`config.mk`:
```
export PLATFORM = asap7
export DESIGN_NAME = dlx_issue_ctrl
export DESIGN_NICKNAME = d
export VERILOG_FILES = /design/src/rtl/dlx_pkg.sv /design/src/rtl/dlx_imm_ext.sv /design/src/rtl/dlx_issue_ctrl.sv
export SDC_FILE = /design/constraint.sdc
export NUM_CORES = 1
export LEC_CHECK = 0
export BUFFER_PORTS_ARGS = -buffer_cell BUFx2_ASAP7_75t_R
export CAP_MARGIN = 10
export CORE_ASPECT_RATIO = 0.9
export CORE_UTILIZATION = 34
export CORNER = BC
export CTS_BUF_LIST = BUFx2_ASAP7_75t_R BUFx4_ASAP7_75t_R BUFx8_ASAP7_75t_R
export DETAILED_ROUTE_END_ITERATION = 12
export PLACE_DENSITY = 0.65
export SYNTH_ARGS = -nofsm -noshare
export SYNTH_HDL_FRONTEND = slang
export SYNTH_SLANG_ARGS = --single-unit
```
`constraint.sdc`:
```
# times in ps, capacitances in fF
create_clock -name clk -period 230 [get_ports clk]
set_clock_uncertainty 20 [all_clocks]
set_input_delay 69 -clock clk [delete_from_list [all_inputs] [get_ports clk]]
set_output_delay 69 -clock clk [all_outputs]
set_load 1 [all_outputs]
```
`src/rtl/dlx_pkg.sv`:
```
// Shared types, opcode constants and instruction field accessors for the DLX execute command path.
package dlx_pkg;

    localparam int unsigned INSTR_WIDTH    = 32;
    localparam int unsigned REG_ADDR_WIDTH = 4;
    localparam int unsigned OPSEL_WIDTH    = 3;
    localparam int unsigned OP_WIDTH       = 3;

    typedef enum logic [1:0] {
        IDLE  = 2'd0,
        ISSUE = 2'd1,
        CAPT  = 2'd2,
        WB    = 2'd3
    } state_e;

    // ALU class select
    localparam logic [OPSEL_WIDTH-1:0] SHLEFTLOG   = 3'b000;
    localparam logic [OPSEL_WIDTH-1:0] SHLEFTART   = 3'b001;
    localparam logic [OPSEL_WIDTH-1:0] SHRGHTLOG   = 3'b010;
    localparam logic [OPSEL_WIDTH-1:0] SHRGHTART   = 3'b011;
    localparam logic [OPSEL_WIDTH-1:0] ARITH_LOGIC = 3'b100;
    localparam logic [OPSEL_WIDTH-1:0] MEM_READ    = 3'b101;

    // ARITH_LOGIC operations
    localparam logic [OP_WIDTH-1:0] ADD  = 3'b000;
    localparam logic [OP_WIDTH-1:0] HADD = 3'b001;
    localparam logic [OP_WIDTH-1:0] SUB  = 3'b010;
    localparam logic [OP_WIDTH-1:0] NOT  = 3'b011;
    localparam logic [OP_WIDTH-1:0] AND  = 3'b100;
    localparam logic [OP_WIDTH-1:0] OR   = 3'b101;
    localparam logic [OP_WIDTH-1:0] XOR  = 3'b110;
    localparam logic [OP_WIDTH-1:0] LHG  = 3'b111;

    // MEM_READ operations
    localparam logic [OP_WIDTH-1:0] LOADBYTE  = 3'b000;
    localparam logic [OP_WIDTH-1:0] LOADHALF  = 3'b001;
    localparam logic [OP_WIDTH-1:0] LOADWORD  = 3'b011;
    localparam logic [OP_WIDTH-1:0] LOADBYTEU = 3'b100;
    localparam logic [OP_WIDTH-1:0] LOADHALFU = 3'b101;

    function automatic logic instr_imm_sel(input logic [INSTR_WIDTH-1:0] ins);
        return ins[31];
    endfunction

    function automatic logic [OPSEL_WIDTH-1:0] instr_opsel(input logic [INSTR_WIDTH-1:0] ins);
        return ins[30:28];
    endfunction

    function automatic logic [OP_WIDTH-1:0] instr_op(input logic [INSTR_WIDTH-1:0] ins);
        return ins[27:25];
    endfunction

    function automatic logic [REG_ADDR_WIDTH-1:0] instr_rd(input logic [INSTR_WIDTH-1:0] ins);
        return ins[24:21];
    endfunction

    function automatic logic [REG_ADDR_WIDTH-1:0] instr_rs1(input logic [INSTR_WIDTH-1:0] ins);
        return ins[20:17];
    endfunction

    function automatic logic [REG_ADDR_WIDTH-1:0] instr_rs2(input logic [INSTR_WIDTH-1:0] ins);
        return ins[15:12];
    endfunction

endpackage

```
`src/rtl/dlx_imm_ext.sv`:
```
// Immediate extender: zero-extends for logical ops and unsigned loads, sign-extends otherwise.
module dlx_imm_ext
    import dlx_pkg::*;
#(
    parameter int unsigned REGISTER_WIDTH  = 32,
    parameter int unsigned IMMEDIATE_WIDTH = 16
) (
    input  logic [OPSEL_WIDTH-1:0]     opsel,
    input  logic [OP_WIDTH-1:0]        op,
    input  logic [IMMEDIATE_WIDTH-1:0] imm,
    output logic [REGISTER_WIDTH-1:0]  ext_c
);

    localparam int unsigned PAD_WIDTH = REGISTER_WIDTH - IMMEDIATE_WIDTH;

    logic zero_ext;

    always_comb begin
        zero_ext = ((opsel == ARITH_LOGIC) && (op inside {AND, OR, XOR, LHG}))
                || ((opsel == MEM_READ) && (op inside {LOADBYTEU, LOADHALFU}));
        if (zero_ext) begin
            ext_c = {{PAD_WIDTH{1'b0}}, imm};
        end else begin
            ext_c = {{PAD_WIDTH{imm[IMMEDIATE_WIDTH-1]}}, imm};
        end
    end

endmodule

```
`src/rtl/dlx_issue_ctrl.sv`:
```
// DLX execute command path: accept one instruction, drive the ALU for one cycle, capture and write back.
// Optional sticky carry flag (carry_flag / carry_flag_clr) when DLX_STICKY_CARRY_EN is defined.
module dlx_issue_ctrl
    import dlx_pkg::*;
#(
    parameter int unsigned REGISTER_WIDTH  = 32,
    parameter int unsigned IMMEDIATE_WIDTH = 16
) (
    input  logic                       clk,
    input  logic                       rst,
    input  logic                       instr_valid,
    output logic                       instr_ready,
    input  logic [INSTR_WIDTH-1:0]     instr,
    output logic [REG_ADDR_WIDTH-1:0]  rf_raddr1,
    output logic [REG_ADDR_WIDTH-1:0]  rf_raddr2,
    input  logic [REGISTER_WIDTH-1:0]  rf_rdata1,
    input  logic [REGISTER_WIDTH-1:0]  rf_rdata2,
    output logic                       enable_arith,
    output logic                       enable_shift,
    output logic [OPSEL_WIDTH-1:0]     opselect,
    output logic [OP_WIDTH-1:0]        operation,
    output logic [REGISTER_WIDTH-1:0]  aluin1,
    output logic [REGISTER_WIDTH-1:0]  aluin2,
    input  logic [REGISTER_WIDTH-1:0]  aluout,
    input  logic                       carry,
    output logic                       wb_valid,
    input  logic                       wb_ready,
    output logic                       wb_we,
    output logic [REG_ADDR_WIDTH-1:0]  wb_addr,
    output logic [REGISTER_WIDTH-1:0]  wb_data,
    output logic                       wb_carry,
    output logic                       wb_err
`ifdef DLX_STICKY_CARRY_EN
    ,
    output logic                       carry_flag,
    input  logic                       carry_flag_clr
`endif
);

    state_e                       state;
    logic [OPSEL_WIDTH-1:0]       opsel_f;
    logic [OP_WIDTH-1:0]          op_f;
    logic [IMMEDIATE_WIDTH-1:0]   imm_f;
    logic [REGISTER_WIDTH-1:0]    imm_ext_c;
    logic                         accept;
    logic                         is_illegal;
    logic                         is_shift;
    logic                         unused_instr_bit;

    assign rf_raddr1        = instr_rs1(instr);
    assign rf_raddr2        = instr_rs2(instr);
    assign opsel_f          = instr_opsel(instr);
    assign op_f             = instr_op(instr);
    assign imm_f            = instr[IMMEDIATE_WIDTH-1:0];
    assign accept           = instr_valid && instr_ready;
    assign is_illegal       = (opsel_f[2:1] == 2'b11);
    assign is_shift         = !opsel_f[2];
    assign unused_instr_bit = instr[16];

    dlx_imm_ext #(
        .REGISTER_WIDTH  (REGISTER_WIDTH),
        .IMMEDIATE_WIDTH (IMMEDIATE_WIDTH)
    ) u_imm_ext (
        .opsel (opsel_f),
        .op    (op_f),
        .imm   (imm_f),
        .ext_c (imm_ext_c)
    );

    // Issue FSM; illegal class skips the ALU and reports the error straight away.
    always_ff @(posedge clk or negedge rst) begin
        if (!rst) begin
            state        <= IDLE;
            instr_ready  <= 1'b1;
            enable_arith <= 1'b0;
            enable_shift <= 1'b0;
            opselect     <= '0;
            operation    <= '0;
            aluin1       <= '0;
            aluin2       <= '0;
            wb_valid     <= 1'b0;
            wb_we        <= 1'b0;
            wb_addr      <= '0;
            wb_data      <= '0;
            wb_carry     <= 1'b0;
            wb_err       <= 1'b0;
        end else begin
            case (state)
                IDLE: begin
                    if (accept) begin
                        instr_ready <= 1'b0;
                        wb_addr     <= instr_rd(instr);
                        if (is_illegal) begin
                            wb_valid <= 1'b1;
                            wb_err   <= 1'b1;
                            wb_we    <= 1'b0;
                            wb_data  <= '0;
                            wb_carry <= 1'b0;
                            state    <= WB;
                        end else begin
                            opselect <= opsel_f;
                            aluin1   <= rf_rdata1;
                            if (is_shift) begin
                                enable_shift <= 1'b1;
                                operation    <= imm_f[OP_WIDTH-1:0];
                                aluin2       <= '0;
                            end else begin
                                enable_arith <= 1'b1;
                                operation    <= op_f;
                                aluin2       <= instr_imm_sel(instr) ? imm_ext_c : rf_rdata2;
                            end
                            state <= ISSUE;
                        end
                    end
                end
                ISSUE: begin
                    enable_arith <= 1'b0;
                    enable_shift <= 1'b0;
                    state        <= CAPT;
                end
                CAPT: begin
                    wb_data  <= aluout;
                    wb_carry <= carry;
                    wb_err   <= 1'b0;
                    wb_we    <= (wb_addr != '0);
                    wb_valid <= 1'b1;
                    state    <= WB;
                end
                WB: begin
                    if (wb_ready) begin
                        wb_valid    <= 1'b0;
                        instr_ready <= 1'b1;
                        state       <= IDLE;
                    end
                end
                default: state <= IDLE;
            endcase
        end
    end

`ifdef DLX_STICKY_CARRY_EN
    logic arith_used;

    // Remembers whether the in-flight op went through the arithmetic enable.
    always_ff @(posedge clk or negedge rst) begin
        if (!rst) begin
            arith_used <= 1'b0;
        end else if ((state == IDLE) && accept) begin
            arith_used <= !is_shift && !is_illegal;
        end
    end

    always_ff @(posedge clk or negedge rst) begin
        if (!rst) begin
            carry_flag <= 1'b0;
        end else if (carry_flag_clr) begin
            carry_flag <= 1'b0;
        end else if ((state == CAPT) && arith_used && carry) begin
            carry_flag <= 1'b1;
        end
    end
`endif

endmodule

```
[After elaboration in Yosys (flattened, before gate mapping)]
Cells that the tools add are included.
Operators by class
  bitwise operators: 1
  reductions and logical operators: 20
  equal/unequal tests: 16
  multiplexer cells: 31
Operators with widths (number)
  $mux W32: 5
  $pmux W32 S2: 1
  $eq A3 B3 Y1 const B: 6
  $mux W1: 13
  $ne A2 B2 Y1 const B: 6
  $pmux W1 S2: 6
  $reduce_and A4 Y1: 3
  $reduce_and A3 Y1: 3
  $pmux W2 S4: 1
  $reduce_bool A2 Y1: 4
  $reduce_bool A4 Y1: 2
  $eq A2 B2 Y1 const B: 3
  $mux W2: 3
  $reduce_and A2 Y1: 2
  $logic_and A1 B1 Y1: 3
  $mux W3: 1
  $pmux W1 S3: 1
  $reduce_bool A3 Y1: 1
  $eq A2 B1 Y1 const B: 1
  $logic_not A2 Y1: 1
  $logic_or A1 B1 Y1: 1
  $not A1 Y1: 1
Word-level totals
  input bits: 133
  output and inout port bits: 121
  word-level logic and storage cells: 82
  register bits after elaboration: 115

[Logic depth before layout (Yosys ltp)]
Gate-level depths: netlist of run 1.
  word-level depth: 7
  mapped depth: 7
  gate-level depth less buffers: 4

[By module]
Synthesis of run 1 repeated with hierarchy kept, for this count alone.
Unflattened totals
  cells, all modules: 591
  area, all modules: 82.552 um2
Modules (own cells, without submodules)
  dlx_issue_ctrl: times used 1, area each 79.840 um2, cells an instance 557, seq. area each 43.594 um2
  dlx_imm_ext: times used 1, area each 2.712 um2, cells an instance 34, seq. area each 0.000 um2

[Worst setup path after synthesis of run 1]
OpenSTA, ideal clock, no wires.
  path kind: input-to-reg
  start point: input port instr_valid
  end point: register aluin2[10]
  arrival time: 182.8 ps
  setup time: 15.7 ps
  required time: 194.3 ps
  path buffers: 2
  stages on the path: 6
  path slack: 11.5 ps
  path through: INVx1 -> OR3x2 -> OR3x1 -> BUFx6f -> BUFx12f -> OAI22x1
On the way
  cells in the longest elaborated chain, start to end: 2
RTL lines
  start: declaration: RTL line dlx_issue_ctrl.sv:11  | input logic instr_valid,
  $logic_and A1 B1 Y1: RTL line dlx_issue_ctrl.sv:55  | assign accept = instr_valid && instr_ready;
  $reduce_and A3 Y1 (no line)
  end signal: assignment: RTL line dlx_issue_ctrl.sv:110  | aluin2 <= instr_imm_sel(instr) ? imm_ext_c : rf_rdata2;
  end: declaration: RTL line dlx_issue_ctrl.sv:23  | output logic [REGISTER_WIDTH-1:0] aluin2,
No other way between the ends.
A chain may end at the register's enable or synchronous reset.

[Final worst setup path of run 1]
  start point: register instr_ready
  end point: output port instr_ready
RTL lines
  start: declaration: RTL line dlx_issue_ctrl.sv:12  | output logic instr_ready,
  start signal: assignment: RTL line dlx_issue_ctrl.sv:74  | instr_ready <= 1'b1;
  start signal: assignment: RTL line dlx_issue_ctrl.sv:91  | instr_ready <= 1'b0;
  start signal: assignment: RTL line dlx_issue_ctrl.sv:132  | instr_ready <= 1'b1;
No word-level cell between the ends.

==> flow_metrics.env, run 1 <==
export IMPL_timing_final_crit_period_ps=221
export IMPL_wire_per_inst_um=1.88
export IMPL_m4_usage_pct=4.75
export IMPL_final_max_slew_viol_count=0
export IMPL_final_setup_tns_ps=0
export IMPL_path_clk_slew_ps=13
export IMPL_track_usage_pct=7.87
export IMPL_portBuffers=244
export IMPL_overflow=0
export IMPL_maxSlewHeadroom_pct=72.6
export IMPL_peakVddDrop_mv=11.0
export IMPL_vias_per_cell=5.99
export IMPL_rows=53
export IMPL_startpoint="instr_ready"
export IMPL_antenna_left=0
export IMPL_clock_sinks=115
export IMPL_cts_buffers=17
export IMPL_r2r_start="state[1]"
export IMPL_synth_fa_ha_area_share_pct=0
export IMPL_synth_avg_cell_area_um2=0.146
export IMPL_insertion_delay_ps=57
export IMPL_critPathCaptureType="output port"
export IMPL_tightest_slew_ps=87.8
export IMPL_start_util_pct=34.4
export IMPL_leakage_nw=49.7
export IMPL_combPwrFrac_pct=41.6
export IMPL_critPathKind="reg -> out"
export IMPL_critPathRequiredTime_ps=141
export IMPL_grt_pass1_vias=5739
export IMPL_grt_first_pass_wirelength_um=2950
export IMPL_r2r_cells=5
export IMPL_io_pins=254
export IMPL_ys_warn_count=1
export IMPL_regToRegSetupSlack_ps=21
export IMPL_core_area_um2=229
export IMPL_synth_compound_area_share_pct=22.7
export IMPL_syn_area_um2=78.6
export IMPL_yosys_area_share_simple_pct=8.40
export IMPL_dieArea_um2=296
export IMPL_critPathMaxFanout=3
export IMPL_drt_iter0_markers=134
export IMPL_clk_path_buf_depth=2
export IMPL_pwr_share_clk_pct=18.9
export IMPL_grt_setup_unrepaired="false"
export IMPL_powerDensity_nw_per_um2=33400
export IMPL_drive_above_1_share_pct=46.5
export IMPL_dieWidth_um=18.0
export IMPL_grt_util_m3_pct=13.0
export IMPL_synth_xor_area_share_pct=0
export IMPL_m2_usage_pct=18.4
export IMPL_drt_pre_antenna_iters=4
export IMPL_ys_types=26
export IMPL_synthCells=538
export IMPL_area_growth_pct=38.0
export IMPL_final_period_utilization_pct=96.0
export IMPL_grt_max_degree=51
export IMPL_cp_arrival_ps=132
export IMPL_utilization_pct=47.4
export IMPL_gp_congestion=0.539
export IMPL_dpl_hpwl_um=1460
export IMPL_seq_area_frac_synth_pct=55.5
export IMPL_root_buffer="BUFx4"
export IMPL_critPathLaunchType="register"
export IMPL_report_final_setup_viol=0
export IMPL_mostFrequentLayoutCells="BUFx2 (245), INVx1 (151), DFFASRHQNx1 (115), TIEHIx1 (115), OA21x2 (73)"
export IMPL_fmax_mhz=4530
export IMPL_synth_seq_cells=115
export IMPL_cap_violations=0
export IMPL_htree_num_levels=4
export IMPL_pwr_share_seq_pct=39.5
export IMPL_synth_comb_area_leader="compound AO/OA/AOI/OAI gates"
export IMPL_p_sw_mw=1.20
export IMPL_final_common_cell="BUFx2"
export IMPL_hold_violations=0
export IMPL_vias=6129
export IMPL_nets=1039
export IMPL_intPower_mw=2.42
export IMPL_swShare_pct=33.2
export IMPL_diodes=0
export IMPL_totalWireLength_um=1920
export IMPL_drt_drc_violations_left=0
export IMPL_fp_dieH_um=16.4
export IMPL_hold_class="in -> reg"
export IMPL_cts_tree="built"
export IMPL_status="finished, final reports clean"
export IMPL_grt_busiest_layer="M2"
export IMPL_timing_rr_end="aluin2[2]"
export IMPL_crit_end="instr_ready"
[critical path, stage by stage, from the launching register on]
cell and delay [ps]:
DFFASRHQNx1 51, INVx3 10, BUFx3 14
[flip-flops by register name, indices dropped and copies added, names as in the netlist]
| register | cells |
|---|---|
| wb_we | 1 |
| wb_data | 32 |
| state | 2 |
| aluin2 | 32 |
| wb_err | 1 |
| enable_shift | 1 |
| wb_valid | 1 |
| opselect | 3 |
| aluin1 | 32 |
| wb_addr | 4 |
| operation | 3 |
| instr_ready | 1 |
| wb_carry | 1 |
| enable_arith | 1 |
[layer usage]
| metal | wire length (µm) | part of all wire, % |
|---|---|---|
| M2 | 705 | 37 |
| M3 | 785 | 41 |
| M4 | 301 | 16 |
| M5 | 127 | 6.6 |
| M6 | 0 | 0 |
| M7 | 0 | 0 |
[synth_stat cells]
| cell | number | area, µm² |
|---|---|---|
| AO32x1 | 34 | 3.97 |
| AND4x1 | 2 | 0.204 |
| AND2x2 | 8 | 0.700 |
| OR2x2 | 35 | 3.06 |
| BUFx2 | 32 | 2.33 |
| BUFx3 | 2 | 0.175 |
| AND3x1 | 1 | 0.0875 |
| NOR2x2 | 1 | 0.146 |
| AO21x1 | 11 | 0.962 |
| OAI22x1 | 32 | 4.67 |
| OR3x1 | 3 | 0.262 |
| NAND2x1 | 18 | 1.57 |
| AOI21x1 | 1 | 0.117 |
| OR3x2 | 1 | 0.102 |
| OA21x2 | 73 | 7.45 |
| INVx2 | 1 | 0.0583 |
| INVx1 | 151 | 6.60 |
| DFFASRHQNx1 | 115 | 43.6 |
| OAI21x1 | 2 | 0.233 |
| TIEHIx1 | 1 | 0.0437 |
| OR4x1 | 2 | 0.204 |
| BUFx6f | 4 | 0.583 |
| BUFx12f | 3 | 0.787 |
| OR5x1 | 1 | 0.117 |
| NAND2x2 | 1 | 0.146 |
| AOI22x1 | 3 | 0.437 |
[worst min path at each step]
stage               slack, ps     endpoint  cells after the start         from
finish                      5   wb_data[5]                      2    aluout[5]
global route                2   wb_data[5]                      2    aluout[5]
CTS                         5  opselect[0]                      2    instr[28]
detailed placement         18   aluin2[25]                      1   aluin2[25]
global placement           18  opselect[2]                      1  opselect[2]
floorplan                  17  opselect[2]                      1  opselect[2]
[power by group through the flow]
stage / Combinational [mW] / Clock (mW) / Sequential (mW)
floorplan: 0.928 / 0 / 1.44
global placement: 1.50 / 0 / 1.44
detailed placement: 1.51 / 0 / 1.45
CTS: 1.52 / 0.697 / 1.43
global route: 1.59 / 0.721 / 1.45
finish: 1.51 / 0.685 / 1.43
[layout make-up]
cell class	instances	area, µm²
inverter	152	6.68
sequential	115	43.6
fill	1237	120
timing repair buffer	276	21.7
tie	115	5.03
clock inverter	14	1.08
clock buffer	17	2.90
multi-input combinational	229	24.4
tap	106	3.09
[per-stage QoR]
stage	worst slack, ps	hold slack, ps	cells	power, mW	cell area [µm²]
finish	9.24	4.53	1024	3.62	108
CTS	0.274	4.84	1024	3.65	108
floorplan	11.5	16.9	652	2.36	83.6
global placement	0.628	18.0	990	2.94	104
detailed placement	0.174	18.4	990	2.96	104
global route	1.06	1.79	1024	3.76	108
[timing repair]
item | CTS | global route
hold endpoints to repair | 9 | 0
endpoints found under the setup margin | 1 | 1
cloned | 0 | 0
gates resized for setup | 2 | 0
setup buffers | 1 | 1
hold buffers | 2 | 0
[cell families (layout without fill, tap and decap cells)]
logic type | after synthesis | in the layout
buffers and inverters | 193 | 459
AOI/OAI and AO/OA | 156 | 156
DFF | 115 | 115
and+or+nand+nor | 73 | 73
other | 1 | 115
No activity file was read; power rests on OpenSTA's default activity.
==> run 2: changes to the inputs <==
--- a/config.mk
+++ b/config.mk
@@ -12,6 +12,7 @@
 export CORNER = BC
 export CTS_BUF_LIST = BUFx2_ASAP7_75t_R BUFx4_ASAP7_75t_R BUFx8_ASAP7_75t_R
 export DETAILED_ROUTE_END_ITERATION = 12
+export MAX_ROUTING_LAYER = M5
 export PLACE_DENSITY = 0.65
 export SYNTH_ARGS = -nofsm -noshare
 export SYNTH_HDL_FRONTEND = slang
==> run 2 against run 1 <==
Net effect:
- power up 1.6%
- sequential power about the same
- critical path depth grew 1
- sequential share of layout area shrank 0.18 points
- cell count grew 0.20%
- cell area increased by 0.46%
- worst setup slack worse by 3.0 ps
- combinational power barely moved
- non-clock buffer count increased by 1
- sequential cell count is the same
- critical endpoint unchanged
==> flow_metrics.env, run 2 (synthesized netlist as in run 1, its figures left out) <==
export IMPL_status="finished, final reports clean"
export IMPL_cp_top_family="flip-flops"
export IMPL_peakVddDrop_mv=11.3
export IMPL_insertion_delay_ps=56
export IMPL_cts_tree="built"
export IMPL_core_area_um2=229
export IMPL_vias_per_cell=5.82
export IMPL_startpoint="instr_ready"
export IMPL_cp_cell_sequence="BUFx3 -> INVx3 -> BUFx3"
export IMPL_regToRegSetupSlack_ps=26
export IMPL_tightest_slew_ps=99.8
export IMPL_reg_top3="aluin1 (32), aluin2 (32), wb_data (32)"
export IMPL_nets=1040
export IMPL_gp_congestion=0.580
export IMPL_drt_drc_violations_left=0
export IMPL_cts_buffers=17
export IMPL_cap_violations=0
export IMPL_dieWidth_um=18.0
export IMPL_r2r_cells=5
export IMPL_crit_cells=3
export IMPL_timing_final_crit_period_ps=224
export IMPL_track_usage_pct=10.3
export IMPL_crit_buf_inv=3
export IMPL_fmax_mhz=4470
export IMPL_critPathMaxFanout=2
export IMPL_final_max_slew_viol_count=0
export IMPL_regArea_um2=43.6
export IMPL_dpl_cell_area_um2=104
export IMPL_leakage_nw=50.1
export IMPL_r2r_start="state[0]"
export IMPL_critPathRequiredTime_ps=141
export IMPL_holdWs_ps=8.32
export IMPL_hold_violations=0
export IMPL_diodes=0
export IMPL_clock_sinks=115
export IMPL_grt_pass1_vias=5729
export IMPL_crit_top_cell="BUFx3"
export IMPL_mostFrequentLayoutCells="BUFx2 (247), INVx1 (151), DFFASRHQNx1 (115), TIEHIx1 (115), OA21x2 (73)"
export IMPL_overflow=0
export IMPL_hold_class="in -> reg"
export IMPL_drive_above_1_share_pct=46.6
export IMPL_dieArea_um2=296
export IMPL_dp_slack_ps=0.594
export IMPL_crit_path_top_delay_cell="DFFASRHQNx1"
export IMPL_totalWireLength_um=1910
export IMPL_multiInputGateArea_um2=24.4
export IMPL_maxSlewHeadroom_pct=68.8
export IMPL_final_setup_worst_slack_ps=6.24
export IMPL_dpl_hpwl_um=1460
export IMPL_htree_num_levels=4
export IMPL_fp_dieH_um=16.4
export IMPL_crit_end="instr_ready"
export IMPL_antenna_left=0
export IMPL_io_pins=254
export IMPL_utilization_pct=47.6
export IMPL_portBuffers=244
export IMPL_critPathLaunchType="register"
export IMPL_area_growth_pct=38.6
export IMPL_max_stage_delay_ps=43
export IMPL_nFillCells=1251
export IMPL_cp_arrival_ps=135
export IMPL_path_clk_slew_ps=12
export IMPL_root_buffer="BUFx4"
export IMPL_critPathKind="reg -> out"
export IMPL_critPathCaptureType="output port"
export IMPL_final_setup_tns_ps=0
export IMPL_final_period_utilization_pct=97.3
export IMPL_timing_rr_end="aluin2[17]"
export IMPL_stdcell_area_um2=109
export IMPL_vias=5972
export IMPL_powerDensity_nw_per_um2=33800
export IMPL_final_common_cell="BUFx2"
export IMPL_drt_iter0_markers=109
export IMPL_wire_per_inst_um=1.86
export IMPL_report_final_setup_viol=0
export IMPL_start_util_pct=34.4
export IMPL_clk_path_buf_depth=2
export IMPL_grt_max_degree=52
export IMPL_grt_first_pass_wirelength_um=2980
export IMPL_rows=53
export IMPL_drt_pre_antenna_iters=4
export IMPL_grt_setup_unrepaired="false"
==> run 2: cell types whose count changed in the layout (fill, tap and decap cells not counted), sizes merged <==
cell  previous run  this run
INV            166       161
BUF            293       300
==> run 2: final cells by class <==
class / count / share of cell area (%)
Inverter: 152 / 6.13
Clock inverter: 9 / 0.589
Multi-Input combinational cell: 229 / 22.4
Clock buffer: 23 / 3.44
Timing Repair Buffer: 277 / 20.0
Tap cell: 106 / 2.84
Tie cell: 115 / 4.62
Sequential cell: 115 / 40.0
==> run 2: power by group <==
part           switching [mW]  internal (mW)  total, mW  leakage (nW)
clock network           0.304          0.431      0.735          3.63
logic                   0.714          0.802       1.52          33.3
registers               0.164           1.27       1.43          13.2
total                    1.18           2.50       3.68          50.1
==> run 2: per-layer routing <==
metal | share of wire [%] | wire (µm) | global-route usage, % | vias to the layer above
M1 | - | - | - | 2329
M2 | 38 | 731 | 19.0 | 3091
M3 | 40 | 759 | 12.8 | 416
M4 | 13 | 257 | 4.21 | 136
M5 | 8.5 | 162 | 3.91 | 0
M6 | 0 | 0 | - | 0
M7 | 0 | 0 | - | -
==> run 2: how the worst min path moves through the flow <==
stage	endpoint	slack, ps	start	cells past startpoint
after floorplan	opselect[2]	17	opselect[2]	1
after global placement	opselect[2]	18	opselect[2]	1
after detailed placement	opselect[2]	18	opselect[2]	1
after CTS	wb_data[5]	6	aluout[5]	2
after global routing	wb_data[17]	4	aluout[17]	2
final	wb_data[5]	8	aluout[5]	2
==> run 2: what timing repair did <==
action	CTS	global route
endpoints found under the hold margin	9	0
setup endpoints to repair	1	0
hold buffers	2	0
setup buffers	2	0
gates resized for setup	2	0
==> run 2: metrics by stage <==
stage	total power [mW]	cells
final	3.68	1026
after detailed placement	2.96	990
after floorplan	2.36	652
after CTS	3.71	1026
after global placement	2.94	990
after global routing	3.82	1026
==> run 3: changes to the inputs <==
--- a/config.mk
+++ b/config.mk
@@ -7,7 +7,6 @@
 export LEC_CHECK = 0
 export BUFFER_PORTS_ARGS = -buffer_cell BUFx2_ASAP7_75t_R
 export CAP_MARGIN = 10
-export CORE_ASPECT_RATIO = 0.9
 export CORE_UTILIZATION = 34
 export CORNER = BC
 export CTS_BUF_LIST = BUFx2_ASAP7_75t_R BUFx4_ASAP7_75t_R BUFx8_ASAP7_75t_R
==> run 3 against run 2 <==
Net effect:
- via count rose by 0.74%
- first-iteration DRC count fell by 10%
- cell count rose by 0.49%
- sequential power barely moved
- die area barely moved
- clock power fell by 5.9%
- power fell by 1.9%
- sequential cell count did not move
- combinational power barely moved
==> flow_metrics.env, run 3 (synthesized netlist as in run 1, its figures left out) <==
export IMPL_status="finished, final reports clean"
export IMPL_final_setup_tns_ps=0
export IMPL_final_period_utilization_pct=95.9
export IMPL_wire_per_inst_um=1.85
export IMPL_fmax_mhz=4530
export IMPL_dieArea_um2=296
export IMPL_critPathCaptureType="output port"
export IMPL_hp_start="aluout[29]"
export IMPL_nets=1041
export IMPL_area_growth_pct=38.2
export IMPL_io_pins=254
export IMPL_cp_cell_sequence="INVx2 -> BUFx2"
export IMPL_htree_num_levels=4
export IMPL_grt_pass1_vias=5846
export IMPL_hold_violations=0
export IMPL_drive_above_1_share_pct=46.6
export IMPL_timing_rr_end="wb_data[2]"
export IMPL_reg_top3="aluin1 (32), aluin2 (32), wb_data (32)"
export IMPL_cts_buffers=17
export IMPL_r2r_cells=5
export IMPL_start_util_pct=34.3
export IMPL_holdWs_ps=7.97
export IMPL_cap_violations=0
export IMPL_final_common_cell="BUFx2"
export IMPL_critPathMaxFanout=5
export IMPL_utilization_pct=47.4
export IMPL_mostFrequentLayoutCells="BUFx2 (246), INVx1 (151), DFFASRHQNx1 (115), TIEHIx1 (115), OA21x2 (73)"
export IMPL_nFillCells=1265
export IMPL_root_buffer="BUFx4"
export IMPL_tightest_slew_ps=102
export IMPL_cp_arrival_ps=132
export IMPL_portBuffers=244
export IMPL_path_clk_slew_ps=12
export IMPL_hold_end="wb_data[29]"
export IMPL_postCtsResizedCells=0
export IMPL_critPathKind="reg -> out"
export IMPL_drt_pre_antenna_iters=4
export IMPL_report_final_setup_viol=0
export IMPL_clock_sinks=115
export IMPL_vias=6016
export IMPL_power_total_mw=3.61
export IMPL_insertion_delay_ps=56
export IMPL_cts_tree="built"
export IMPL_regToRegSetupSlack_ps=27
export IMPL_hold_class="in -> reg"
export IMPL_timing_final_crit_period_ps=221
export IMPL_critPathRequiredTime_ps=141
export IMPL_crit_path_top_delay_cell="DFFASRHQNx1"
export IMPL_peakVddDrop_mv=7.64
export IMPL_powerDensity_nw_per_um2=33200
export IMPL_overflow=0
export IMPL_rows=56
export IMPL_core_area_um2=229
export IMPL_hold_path_cell_count=2
export IMPL_final_max_slew_viol_count=0
export IMPL_grt_first_pass_wirelength_um=2970
export IMPL_fp_dieH_um=17.2
export IMPL_instances_no_fill=1031
export IMPL_antenna_left=0
export IMPL_dp_cells=999
export IMPL_track_usage_pct=10.3
export IMPL_vias_per_cell=5.84
export IMPL_r2r_start="state[1]"
export IMPL_dpl_hpwl_um=1480
export IMPL_maxSlewHeadroom_pct=68.2
export IMPL_grt_setup_unrepaired="false"
export IMPL_max_stage_delay_ps=46
export IMPL_grt_max_degree=48
export IMPL_totalWireLength_um=1910
export IMPL_dieWidth_um=17.2
export IMPL_critPathLaunchType="register"
export IMPL_diodes=0
export IMPL_drt_drc_violations_left=0
export IMPL_leakage_nw=49.6
export IMPL_drt_iter0_markers=98
export IMPL_clk_path_buf_depth=2
export IMPL_gp_congestion=0.578
## run 3: per-stage QoR
stage | worst slack, ps | instance area (µm²)
2_1_floorplan | 11.5 | 83.6
3_3_place_gp | 5.75 | 104
3_5_place_dp | 5.41 | 104
4_1_cts | 6.70 | 109
5_1_grt | 1.86 | 109
6_report | 9.48 | 109
## run 3: power by group
| part | total (mW) | switching [mW] | internal, mW | leakage, nW |
|---|---|---|---|---|
| clock | 0.692 | 0.304 | 0.389 | 3.35 |
| combinational | 1.49 | 0.702 | 0.783 | 33.0 |
| sequential | 1.43 | 0.166 | 1.27 | 13.2 |
| total | 3.61 | 1.17 | 2.44 | 49.6 |
## run 3: how the worst max path moves through the flow
stage / start / to / cells after the start
2_1_floorplan: instr_valid / aluin2[10] / 6
3_5_place_dp: instr_valid / aluin2[25] / 6
4_1_cts: instr_ready / instr_ready / 2
6_report: instr_ready / instr_ready / 2
5_1_grt: instr_ready / instr_ready / 2
3_3_place_gp: instr_valid / aluin2[27] / 6
## run 3: layer usage
| layer | vias to the layer above | wire length, µm | track usage (%) |
|---|---|---|---|
| M5 | 0 | 152 | 4.13 |
| M2 | 3134 | 729 | 17.2 |
| M1 | 2329 | - | - |
| M6 | 0 | 0 | - |
| M3 | 402 | 808 | 13.8 |
| M7 | - | 0 | - |
| M4 | 151 | 215 | 4.36 |
## run 3: cell type report
type | instances | area (µm²) | share of cell area, %
Clock buffer | 20 | 3.32 | 3.06
Sequential cell | 115 | 43.6 | 40.1
Tie cell | 115 | 5.03 | 4.63
Tap cell | 112 | 3.27 | 3.01
Inverter | 152 | 6.66 | 6.13
Multi-Input combinational cell | 229 | 24.4 | 22.5
Timing Repair Buffer | 278 | 21.6 | 19.9
Clock inverter | 10 | 0.729 | 0.671
## run 3: critical path: cells and delay by family (launching register included)
family	cells	cell delay (ps)
flip-flops	1	46
buffers and inverters	2	29
## run 3: what timing repair did
action	CTS	global route
setup buffers	1	0
hold buffers	1	0
setup endpoints to repair	1	0
hold endpoints to repair	1	0
